### src/rtl/add4_acc_if.sv
// ---------------------------------------------------------------------------
// add4_acc_if
//
// Purpose: bundles the operand and result handshakes of the add4_acc
// accumulator stage, together with its batch control and status signals.
//
// Signals:
//   start      batch start request                (master -> slave)
//   in_valid   operand valid                      (master -> slave)
//   in_data    4-bit operand, bit 0 = LSB         (master -> slave)
//   in_ready   operand accepted when high         (slave  -> master)
//   out_valid  batch result valid                 (slave  -> master)
//   out_ready  consumer accepts the result        (master -> slave)
//   acc        running / final 4-bit sum          (slave  -> master)
//   carries    count of adder carry-outs          (slave  -> master)
//   ovf        sticky batch overflow              (slave  -> master)
//   busy       high while a batch is in flight    (slave  -> master)
//
// Modports:
//   master  producer/consumer side (drives start, operands, out_ready)
//   slave   accumulator side (add4_acc)
// ---------------------------------------------------------------------------
interface add4_acc_if #(
    parameter int CW = 4
) ();
    logic          start;
    logic          in_valid;
    logic [3:0]    in_data;
    logic          in_ready;
    logic          out_valid;
    logic          out_ready;
    logic [3:0]    acc;
    logic [CW-1:0] carries;
    logic          ovf;
    logic          busy;

    modport master (
        output start,
        output in_valid,
        output in_data,
        output out_ready,
        input  in_ready,
        input  out_valid,
        input  acc,
        input  carries,
        input  ovf,
        input  busy
    );

    modport slave (
        input  start,
        input  in_valid,
        input  in_data,
        input  out_ready,
        output in_ready,
        output out_valid,
        output acc,
        output carries,
        output ovf,
        output busy
    );
endinterface

### src/rtl/add4_acc.sv
// ---------------------------------------------------------------------------
// add4_acc
//
// Purpose: sequential accumulator placed behind a 4-bit ripple-carry adder.
// A batch of NOPS operands is accepted over a valid/ready handshake; each one
// is added to the running 4-bit total, the sum is registered back as the new
// total and carry-outs are counted. When the batch is complete the result is
// offered to a consumer over a second valid/ready handshake.
//
// Without overflow the true batch sum is carries*16 + acc.
//
// Parameters:
//   NOPS  operands per batch, 1..15
//   CW    width of the carry counter
//
// Ports:
//   clk   rising-edge clock
//   rst   synchronous, active-high reset
//   bus   add4_acc_if.slave (start, operand handshake, result handshake,
//         acc / carries / ovf / busy status)
//
// Configuration macro:
//   ADD4_ACC_SAT_EN  when defined, a carry-out clamps acc to 4'hF and sets
//                    ovf instead of counting carries (carries stays 0).
//                    When undefined, acc wraps and carries are counted.
//
// All outputs are registered.
// ---------------------------------------------------------------------------
module add4_acc #(
    parameter int NOPS = 4,
    parameter int CW   = 4
) (
    input logic        clk,
    input logic        rst,
    add4_acc_if.slave  bus
);

    typedef enum logic [1:0] {
        IDLE  = 2'd0,
        ACCUM = 2'd1,
        DONE  = 2'd2
    } state_t;

    // Value of the op counter when the final operand of a batch is accepted.
    localparam logic [3:0] OPS_LAST = 4'(NOPS - 1);

`ifndef ADD4_ACC_SAT_EN
    localparam logic [CW-1:0] CARRY_MAX = '1;
`endif

    state_t        state_q,     state_d;
    logic [3:0]    acc_q,       acc_d;
    logic [CW-1:0] carries_q,   carries_d;
    logic          ovf_q,       ovf_d;
    logic [3:0]    op_cnt_q,    op_cnt_d;
    logic          in_ready_q,  in_ready_d;
    logic          out_valid_q, out_valid_d;
    logic          busy_q,      busy_d;

    logic [3:0]    add_sum;
    logic          add_cout;
    logic          take_op;

    // The Add4 datapath: a 4-bit ripple-carry adder built from full-adder
    // cells, fed with the running total and the incoming operand. The carry
    // ripples through a block-local variable so there is no combinational
    // vector feeding back on itself.
    always_comb begin
        logic c;
        c       = 1'b0;
        add_sum = 4'h0;
        for (int i = 0; i < 4; i++) begin
            add_sum[i] = acc_q[i] ^ bus.in_data[i] ^ c;
            c          = (acc_q[i] & bus.in_data[i]) | (c & (acc_q[i] ^ bus.in_data[i]));
        end
        add_cout = c;
    end

    // in_ready is registered and only ever high in ACCUM, so it doubles as
    // the "operand may be taken" qualifier.
    assign take_op = bus.in_valid & in_ready_q;

    // Next-state and next-output logic. Every register holds by default; only
    // the transitions below change anything, which is what keeps the result
    // stable in DONE and after returning to IDLE.
    always_comb begin
        state_d     = state_q;
        acc_d       = acc_q;
        carries_d   = carries_q;
        ovf_d       = ovf_q;
        op_cnt_d    = op_cnt_q;
        in_ready_d  = in_ready_q;
        out_valid_d = out_valid_q;
        busy_d      = busy_q;

        case (state_q)
            IDLE: begin
                if (bus.start) begin
                    state_d    = ACCUM;
                    acc_d      = 4'h0;
                    carries_d  = '0;
                    ovf_d      = 1'b0;
                    op_cnt_d   = 4'h0;
                    in_ready_d = 1'b1;
                    busy_d     = 1'b1;
                end
            end

            ACCUM: begin
                if (take_op) begin
                    acc_d    = add_sum;
                    op_cnt_d = op_cnt_q + 4'd1;
                    if (add_cout) begin
`ifdef ADD4_ACC_SAT_EN
                        // Clamp: F + x still carries for any x != 0, so the
                        // total stays pinned at F for the rest of the batch.
                        acc_d = 4'hF;
                        ovf_d = 1'b1;
`else
                        // A carry arriving while the counter is already full
                        // cannot be represented: hold the count, flag ovf.
                        if (carries_q == CARRY_MAX) begin
                            ovf_d = 1'b1;
                        end else begin
                            carries_d = carries_q + 1'b1;
                        end
`endif
                    end
                    if (op_cnt_q == OPS_LAST) begin
                        state_d     = DONE;
                        in_ready_d  = 1'b0;
                        out_valid_d = 1'b1;
                    end
                end
            end

            DONE: begin
                if (bus.out_ready) begin
                    state_d     = IDLE;
                    out_valid_d = 1'b0;
                    busy_d      = 1'b0;
                end
            end

            default: begin
                state_d     = IDLE;
                in_ready_d  = 1'b0;
                out_valid_d = 1'b0;
                busy_d      = 1'b0;
            end
        endcase
    end

    // State and output registers with synchronous reset; a reset in the
    // middle of a batch simply throws the batch away.
    always_ff @(posedge clk) begin
        if (rst) begin
            state_q     <= IDLE;
            acc_q       <= 4'h0;
            carries_q   <= '0;
            ovf_q       <= 1'b0;
            op_cnt_q    <= 4'h0;
            in_ready_q  <= 1'b0;
            out_valid_q <= 1'b0;
            busy_q      <= 1'b0;
        end else begin
            state_q     <= state_d;
            acc_q       <= acc_d;
            carries_q   <= carries_d;
            ovf_q       <= ovf_d;
            op_cnt_q    <= op_cnt_d;
            in_ready_q  <= in_ready_d;
            out_valid_q <= out_valid_d;
            busy_q      <= busy_d;
        end
    end

    assign bus.in_ready  = in_ready_q;
    assign bus.out_valid = out_valid_q;
    assign bus.acc       = acc_q;
    assign bus.carries   = carries_q;
    assign bus.ovf       = ovf_q;
    assign bus.busy      = busy_q;

endmodule

### src/flat_wrapper.sv
// flat-port wrapper written by rule: the top's interface ports become plain ports
module add4_acc_flat 
#(
    parameter int NOPS = 4,
    parameter int CW   = 4
)
  (clk, rst, bus_start, bus_in_valid, bus_in_data, bus_out_ready, bus_in_ready, bus_out_valid, bus_acc, bus_carries, bus_ovf, bus_busy);
  add4_acc_if #(.CW(CW)) bus_i ();
  input logic clk;
  input logic rst;
  input wire logic [$bits(bus_i.start)-1:0] bus_start;
  input wire logic [$bits(bus_i.in_valid)-1:0] bus_in_valid;
  input wire logic [$bits(bus_i.in_data)-1:0] bus_in_data;
  input wire logic [$bits(bus_i.out_ready)-1:0] bus_out_ready;
  output wire logic [$bits(bus_i.in_ready)-1:0] bus_in_ready;
  output wire logic [$bits(bus_i.out_valid)-1:0] bus_out_valid;
  output wire logic [$bits(bus_i.acc)-1:0] bus_acc;
  output wire logic [$bits(bus_i.carries)-1:0] bus_carries;
  output wire logic [$bits(bus_i.ovf)-1:0] bus_ovf;
  output wire logic [$bits(bus_i.busy)-1:0] bus_busy;
  assign bus_i.start = bus_start;
  assign bus_i.in_valid = bus_in_valid;
  assign bus_i.in_data = bus_in_data;
  assign bus_i.out_ready = bus_out_ready;
  assign bus_in_ready = bus_i.in_ready;
  assign bus_out_valid = bus_i.out_valid;
  assign bus_acc = bus_i.acc;
  assign bus_carries = bus_i.carries;
  assign bus_ovf = bus_i.ovf;
  assign bus_busy = bus_i.busy;
  add4_acc #(.NOPS(NOPS), .CW(CW)) u_core (.clk(clk), .rst(rst), .bus(bus_i));
endmodule
### config.mk
export PLATFORM = ihp-sg13g2
export DESIGN_NAME = add4_acc_flat
export DESIGN_NICKNAME = d
export VERILOG_FILES = /design/src/rtl/add4_acc_if.sv /design/src/rtl/add4_acc.sv /design/src/flat_wrapper.sv
export SDC_FILE = /design/constraint.sdc
export NUM_CORES = 1
export LEC_CHECK = 0
export ABC_AREA = 1
export ABC_CLOCK_PERIOD_IN_PS = 1000
export BUFFER_PORTS_ARGS = -buffer_cell sg13g2_buf_1
export CAP_MARGIN = 15
export CORE_AREA = 20 20 87 90
export DETAILED_ROUTE_END_ITERATION = 10
export DIE_AREA = 0 0 107 110
export GPL_TIMING_DRIVEN = 0
export HOLD_SLACK_MARGIN = 0.05
export PLACE_DENSITY = 0.75
export SYNTH_ARGS = -nofsm -noshare
export SYNTH_HDL_FRONTEND = slang
export SYNTH_SLANG_ARGS = --single-unit
### constraint.sdc
create_clock -name clk -period 1 [get_ports clk]
set_input_delay 0.1 -clock clk [delete_from_list [all_inputs] [get_ports clk]]
set_output_delay 0.1 -clock clk [all_outputs]
set_load 0.05 [all_outputs]
# Word level (Yosys, flattened, before mapping)
# Index checks and enable logic that the tools add are counted.
# W data, S select, Z words.
totals:
  register_bits: 18
  input_bits: 9
  elab_cells: 79
classes:
  addsub: 2
  n_eq_ne: 11
  mux: 28
  bitwise: 21
  reduce_logical: 9
op_table:
  columns: ["op", "count"]
  rows:
  - ["$mux W4", 6]
  - ["$pmux W4 S2", 3]
  - ["$reduce_and A4 Y1", 3]
  - ["$mux W1", 10]
  - ["$reduce_and A5 Y1", 2]
  - ["$pmux W1 S3", 3]
  - ["$add A4 B1 Y4 const B", 2]
  - ["$and A1 B1 Y1", 8]
  - ["$mux W2", 4]
  - ["$ne A2 B1 Y1 const B", 4]
  - ["$xor A1 B1 Y1", 7]
  - ["$ne A2 B2 Y1 const B", 3]
  - ["$pmux W2 S3", 1]
  - ["$reduce_and A3 Y1", 2]
  - ["$eq A4 B2 Y1 const B", 1]
  - ["$eq A4 B4 Y1 const B", 1]
  - ["$not A1 Y1", 3]
  - ["$or A1 B1 Y1", 3]
  - ["$eq A2 B1 Y1 const B", 1]
  - ["$eq A2 B2 Y1 const B", 1]
  - ["$logic_not A2 Y1", 1]
  - ["$pmux W1 S2", 1]
  - ["$reduce_bool A2 Y1", 1]

# Longest topological paths before layout
# Gate-level depths: netlist of the first run.
logic_depth:
  depth_word: 10
  depth_mapped: 11

# Worst setup path before layout of the first run
# Ideal clock, no wire load.
synth_path:
  path_kind: "register -> register"
  start: "reg u_core.acc_q[0] (netlist: u_core.bus.acc[0])"
  end: "reg u_core.carries_q[0] (netlist: u_core.bus.carries[0])"
  setup_time_ns: 0.120
  t_arrival_ns: 1.078
  required_time_ns: 0.880
  setup_slack_ns: -0.199
  stages_incl_launch_ff: 10
  cell_sequence: "dfrbpq_1 > nand2_2 > o21ai_1 > nand2_1 > nand2_2 > nand2_1 > nand3_1 > nand3_1 > nand2_1 > nor2b_1"
synth_via:
  elab_chain_cells: 9
synth_rtl:
  columns: ["item", "line_no", "rtl"]
  rows:
  - ["start, declared", "add4_acc.sv:52", "logic [3:0] acc_q, acc_d;"]
  - ["start signal, assigned", "add4_acc.sv:159", "acc_q <= 4'h0;"]
  - ["start signal, assigned", "add4_acc.sv:168", "acc_q <= acc_d;"]
  - ["$and A1 B1 Y1 (2 in series)", "add4_acc.sv:74", "c = (acc_q[i] & bus.in_data[i]) | (c & (acc_q[i] ^ bus.in_data[i]));"]
  - ["$or A1 B1 Y1", "add4_acc.sv:74", null]
  - ["$and A1 B1 Y1", "add4_acc.sv:74", null]
  - ["$or A1 B1 Y1", "add4_acc.sv:74", null]
  - ["$and A1 B1 Y1", "add4_acc.sv:74", null]
  - ["$or A1 B1 Y1", "add4_acc.sv:74", null]
  - ["$ne A2 B1 Y1 (no source line)", null, null]
  - ["$reduce_and A5 Y1 (no source line)", null, null]
  - ["end signal, assigned", "add4_acc.sv:169", "carries_q <= carries_d;"]
  - ["end, declared", "add4_acc.sv:53", "logic [CW-1:0] carries_q, carries_d;"]
# No other way between the ends.
# A chain may end at the register's enable or synchronous reset.

# Worst setup path after layout of the first run
layout_path:
  start: "reg u_core.acc_q[0] (netlist: u_core.bus.acc[0])"
  end: "reg u_core.carries_q[2] (netlist: u_core.bus.carries[2])"
# Same word-level chain as after synthesis.

==> results of run 1 <==
==> synthesized netlist by cell type <==
cell / instances
a21oi_1: 18
a21oi_2: 1
buf_8: 1
dfrbpq_1: 18
inv_1: 11
inv_2: 1
inv_4: 3
nand2_1: 22
nand2_2: 2
nand2b_1: 2
nand3_1: 7
nand4_1: 3
nor2_1: 9
nor2_2: 3
nor2b_1: 4
nor3_1: 8
nor4_1: 1
o21ai_1: 10
tiehi: 1
xor2_1: 2
==> worst min-delay path: stages <==
cell and delay, ps:
buf_1 70, a21oi_1 100, nor3_2 40
==> routing by layer <==
layer   up-vias  track usage, %  part of all wire [%]
Metal5        -               0                     0
Metal4        0           0.241                   8.8
Metal3       64            7.48                    37
Metal2      511            14.1                    54
Metal1      597               -                     -
==> kinds of logic after synthesis <==
family / Yosys count / share of synthesized area [%]
buffers and inverters: 16 / 6.77
AND/OR/NAND/NOR: 61 / 28.2
AO/OA/AOI/OAI: 29 / 14.7
other: 1 / 0.398
flip-flops: 18 / 48.4
XOR/XNOR: 2 / 1.59
==> final cells by class <==
class                           instances  share of cell area (%)
Clock inverter                          2                   0.402
Inverter                               15                    3.76
Tie cell                               18                    4.83
Clock buffer                            6                    1.95
Multi-Input combinational cell         92                    34.3
Sequential cell                        18                    33.1
Buffer                                  1                   0.872
Timing Repair Buffer                   66                    20.9
==> power by group through the flow <==
stage | logic (mW) | clock network [mW] | registers, mW
3_5_place_dp | 0.437 | 0 | 1.14
2_1_floorplan | 0.236 | 0 | 1.24
5_1_grt | 0.717 | 0.327 | 1.13
4_1_cts | 0.563 | 0.292 | 1.12
3_3_place_gp | 0.426 | 0 | 1.14
6_report | 0.661 | 0.281 | 1.12
==> metrics by stage <==
step                      power, mW  setup TNS, ps  std cells  util [%]
after floorplan                1.47           -555        144         -
after detailed placement       1.58          -3370        166      49.4
after global placement         1.56          -2210        164      49.1
after CTS                      1.98           -516        214      59.6
after global routing           2.17          -2610        218      63.1
final                          2.06          -1340        218      63.1
==> registers in the layout, indices dropped and copies added (netlist names) <==
register / count
u_core.bus.acc: 4
u_core.bus.carries: 4
u_core.op_cnt_q: 4
u_core.state_q: 2
u_core.bus.busy: 1
u_core.bus.in_ready: 1
u_core.bus.out_valid: 1
u_core.bus.ovf: 1
==> worst paths after layout <==
path                             start                     to  slack (ps)
setup / recovery     u_core.bus.acc[0]  u_core.bus.carries[2]        -150
hold / removal          bus_in_data[0]      u_core.bus.acc[0]         140
setup reg to reg     u_core.bus.acc[0]  u_core.bus.carries[2]        -150
hold reg to reg   u_core.bus.out_valid   u_core.bus.out_valid         300
==> timing repair <==
item                                    4_1_cts  5_1_grt
setup buffers                                41        9
resized for setup                            16       25
endpoints found under the setup margin       16       17
pin swaps                                    15       17
==> flow_metrics.env, run 1 <==
export IMPL_grt_overflow_total=0
export IMPL_rsz0062_at_grt="true"
export IMPL_max_freq_mhz=867
export IMPL_clkPwrFrac_pct=13.6
export IMPL_grt_max_degree=9
export IMPL_max_stage_delay_ps=200
export IMPL_syn_cell_area_um2=1820
export IMPL_cp_end_kind="flop"
export IMPL_grt_pass1_vias=1166
export IMPL_dieArea_um2=11800
export IMPL_p_int_mw=1.47
export IMPL_ff2ff_path_depth=10
export IMPL_setup_viol=13
export IMPL_drc=0
export IMPL_holdBufCountCts=0
export IMPL_synth_top_cell_by_area="dfrbpq_1"
export IMPL_wl_metal2_mm=2.37
export IMPL_synthCells=127
export IMPL_clock_sinks=18
export IMPL_ir_worst_vdd_uv=8390
export IMPL_fill_cells=227
export IMPL_num_antenna_cells=0
export IMPL_seqPwrFrac_pct=54.4
export IMPL_wl_per_cell_um=20.1
export IMPL_power_leakage_nw=115
export IMPL_cts_htree_levels=2
export IMPL_cp_top_family="simple AND/OR/NAND/NOR gates"
export IMPL_ioPinCount=21
export IMPL_vias=1172
export IMPL_crit_top_cell="nand2_2"
export IMPL_slew_headroom_pct=91.2
export IMPL_worstSkewPairLatency_ps=200
export IMPL_path_class="flop to flop"
export IMPL_drt_pass1_iter_count=4
export IMPL_initial_core_util_pct=42.5
export IMPL_path_max_fanout=4
export IMPL_slew_violations=0
export IMPL_crit_cells=10
export IMPL_antenna_found_initial=0
export IMPL_violations="setup timing"
export IMPL_drv_fanout=0
export IMPL_period_minus_slack_ps=1150
export IMPL_status="finished with violations"
export IMPL_rows=17
export IMPL_grt_pass1_wl_mm=6.83
export IMPL_hold_violations=0
export IMPL_worstSetupStartpointType="flop"
export IMPL_cts_tree="built"
export IMPL_worst_path_buf_inv=1
export IMPL_yosysWarnings=1
export IMPL_numCtsBuffers=5
export IMPL_hold_path_class="input port to flop"
export IMPL_initialDrtViolationCount=103
export IMPL_ys_top_cells_by_area="dfrbpq_1, a21oi_1, nand2_1"
export IMPL_design_area_um2=2710
export IMPL_cap_violations=0
export IMPL_wl_metal4_um=386
export IMPL_die_x_um=107
export IMPL_grt_total_usage_pct=5.28
export IMPL_fp_dieH_um=110
export IMPL_antenna_violating_nets_post_route=0
export IMPL_syn_avg_cell_area_um2=14.4
export IMPL_path_clk_slew_ps=60
export IMPL_ctsLongestPathBuffers=2
export IMPL_p_per_area_nw_per_um2=762
export IMPL_drive_gt1_share_pct=26.6
export IMPL_crit_chain="nand2_2 -> o21ai_1 -> buf_2 -> nand2_2 -> nand2_2 -> nand2_2 -> nand3_1 -> nand3_1 -> nand2_1 -> nor2b_1"
export IMPL_seqCellArea_um2=894
export IMPL_gp_congestion=0.496
export IMPL_final_common_cell="buf_1"
export IMPL_ys_seq_area_share_pct=48.4
export IMPL_cpMaxStageDelayCell="dfrbpq_2"
export IMPL_p_comb_share_pct=32.0
export IMPL_place_area_um2=2120
export IMPL_fin_skew_ps=11.2
export IMPL_drt_total_wl_mm=4.38
export IMPL_fin_nets=226
export IMPL_period_share_pct=115
export IMPL_p_sw_mw=0.593
export IMPL_root_buffer="buf_2"
export IMPL_place_ws_ps=-397
export IMPL_worst_pin_slew_ps=221
export IMPL_vias_per_cell=5.38
export IMPL_area_growth_syn_to_layout_pct=48.4
export IMPL_worst_slack_ps=-153
export IMPL_ys_seq_elements=18
export IMPL_worstPathArrival_ps=1230
export IMPL_numPortBuffers=20
export IMPL_yosysTopAreaCellShare_pct=48.4
export IMPL_cp_required_ps=1070
export IMPL_multi_input_area_um2=927
export IMPL_p_sw_share_pct=28.8
export IMPL_worst_hold_slack_ps=139
export IMPL_route_metal3_wl_mm=1.62
export IMPL_layout_common_cells="buf_1, tiehi, nand2_1"
export IMPL_ys_types=20
export IMPL_core_area_um2=4290
export IMPL_tapCellCount=0
export IMPL_hpwl_mm=2.58
export IMPL_whs_path_depth=3
(Power assumes the default switching activity.)
==> run 2, diff against run 1 <==
GPL_ROUTABILITY_DRIVEN = 0   (was default)
SKIP_CTS_REPAIR_TIMING = 1   (was default)
SKIP_LAST_GASP = 1   (was default)
==> flow_metrics.env, run 2 (synthesis results as in run 1) <==
export IMPL_worst_slack_ps=-170
export IMPL_cp_end_kind="flop"
export IMPL_clock_sinks=18
export IMPL_ir_worst_vdd_uv=7320
export IMPL_place_ws_ps=-397
export IMPL_initialDrtViolationCount=77
export IMPL_die_x_um=107
export IMPL_grt_overflow_total=0
export IMPL_vias=1048
export IMPL_numCtsBuffers=5
export IMPL_fin_skew_ps=11.4
export IMPL_period_share_pct=117
export IMPL_rsz0062_at_grt="true"
export IMPL_hold_violations=0
export IMPL_worstHoldStart="bus_in_data[0]"
export IMPL_p_per_area_nw_per_um2=791
export IMPL_fill_cells=238
export IMPL_hpwl_mm=2.58
export IMPL_period_minus_slack_ps=1170
export IMPL_area_growth_syn_to_layout_pct=37.0
export IMPL_antenna_violating_nets_post_route=0
export IMPL_worstSetupStartpointType="flop"
export IMPL_grt_max_degree=9
export IMPL_wl_per_cell_um=19.4
export IMPL_grt_pass1_wl_mm=5.52
export IMPL_antenna_found_initial=0
export IMPL_design_area_um2=2500
export IMPL_slew_violations=0
export IMPL_cp_required_ps=1070
export IMPL_initial_core_util_pct=42.5
export IMPL_core_area_um2=4290
export IMPL_layout_common_cells="buf_1, nand2_1, tiehi"
export IMPL_slew_headroom_pct=91.2
export IMPL_worstSkewPairLatency_ps=200
export IMPL_r2r_end="u_core.bus.carries[2]"
export IMPL_path_clk_slew_ps=60
export IMPL_power_leakage_nw=124
export IMPL_setup_viol=13
export IMPL_max_freq_mhz=854
export IMPL_rows=17
export IMPL_violations="setup timing"
export IMPL_numPortBuffers=20
export IMPL_final_common_cell="buf_1"
export IMPL_grt_total_usage_pct=4.28
export IMPL_num_antenna_cells=0
export IMPL_cts_htree_levels=2
export IMPL_ff2ff_path_depth=9
export IMPL_reg2reg_slack_ps=-170
export IMPL_path_max_fanout=4
export IMPL_place_area_um2=2120
export IMPL_drv_fanout=0
export IMPL_hold_end="u_core.bus.acc[0]"
export IMPL_whs_path_depth=3
export IMPL_dieArea_um2=11800
export IMPL_drive_gt1_share_pct=20.6
export IMPL_ctsLongestPathBuffers=2
export IMPL_power_mw=1.98
export IMPL_path_class="flop to flop"
export IMPL_tapCellCount=0
export IMPL_worstPathArrival_ps=1240
export IMPL_fin_nets=207
export IMPL_drt_total_wl_mm=3.86
export IMPL_drt_pass1_iter_count=4
export IMPL_ioPinCount=21
export IMPL_drc=0
export IMPL_place_inst=166
export IMPL_cap_violations=0
export IMPL_hold_path_class="input port to flop"
export IMPL_grt_pass1_vias=972
export IMPL_worst_pin_slew_ps=220
export IMPL_final_util_pct=58.3
export IMPL_root_buffer="buf_2"
export IMPL_cts_tree="built"
export IMPL_fp_dieH_um=110
export IMPL_r2r_start="u_core.bus.acc[1]"
export IMPL_stdcell_count=199
export IMPL_status="finished with violations"
export IMPL_vias_per_cell=5.27
==> run 2: report_power, final <==
part           internal, mW  switching, mW  total, mW
registers              1.08         0.0444       1.12
logic                 0.222          0.350      0.572
clock network         0.116          0.164      0.280
==> run 2: routing by layer <==
layer / track usage [%] / wire length [um] / up-vias
Metal5: 0 / 0 / -
Metal4: 0.0803 / 195 / 0
Metal3: 6.78 / 1520 / 32
Metal2: 10.6 / 2150 / 456
Metal1: - / - / 560
==> run 2: final cells by class <==
type                    instances  area, um2  area share, %
plain buffers                   1       23.6          0.944
repair buffers                 47        401           16.0
inverters                      15       99.8           3.99
multi-input cells              92        889           35.6
flip-flops and latches         18        891           35.7
tie cells                      18        131           5.23
clock buffers                   6       52.6           2.11
clock inverters                 2       10.9          0.436
==> run 2: through the flow <==
stage	setup TNS [ps]	hold WS [ps]
after floorplan	-555	153
after global placement	-2210	281
after detailed placement	-3370	287
after CTS	-3620	111
after global routing	-2460	119
final	-1290	116
==> run 2: worst max-delay path by stage <==
stage / from / to / cells past startpoint
CTS: u_core.state_q[0] / u_core.bus.carries[2] / 12
floorplan: u_core.bus.acc[0] / u_core.bus.carries[0] / 9
global placement: u_core.state_q[0] / u_core.bus.carries[2] / 11
finish: u_core.bus.acc[1] / u_core.bus.carries[2] / 9
detailed placement: u_core.state_q[0] / u_core.bus.carries[2] / 12
global route: u_core.bus.acc[1] / u_core.bus.carries[2] / 9
==> run 2: critical path: stages, from the launching register on <==
cell      delay [ps]
dfrbpq_2         220
nor2_2            40
o21ai_1          140
nand2_1          110
nand2_2           70
nand2_2           50
nand3_1           80
nand3_1          180
nand2_1           70
nor2b_1           90
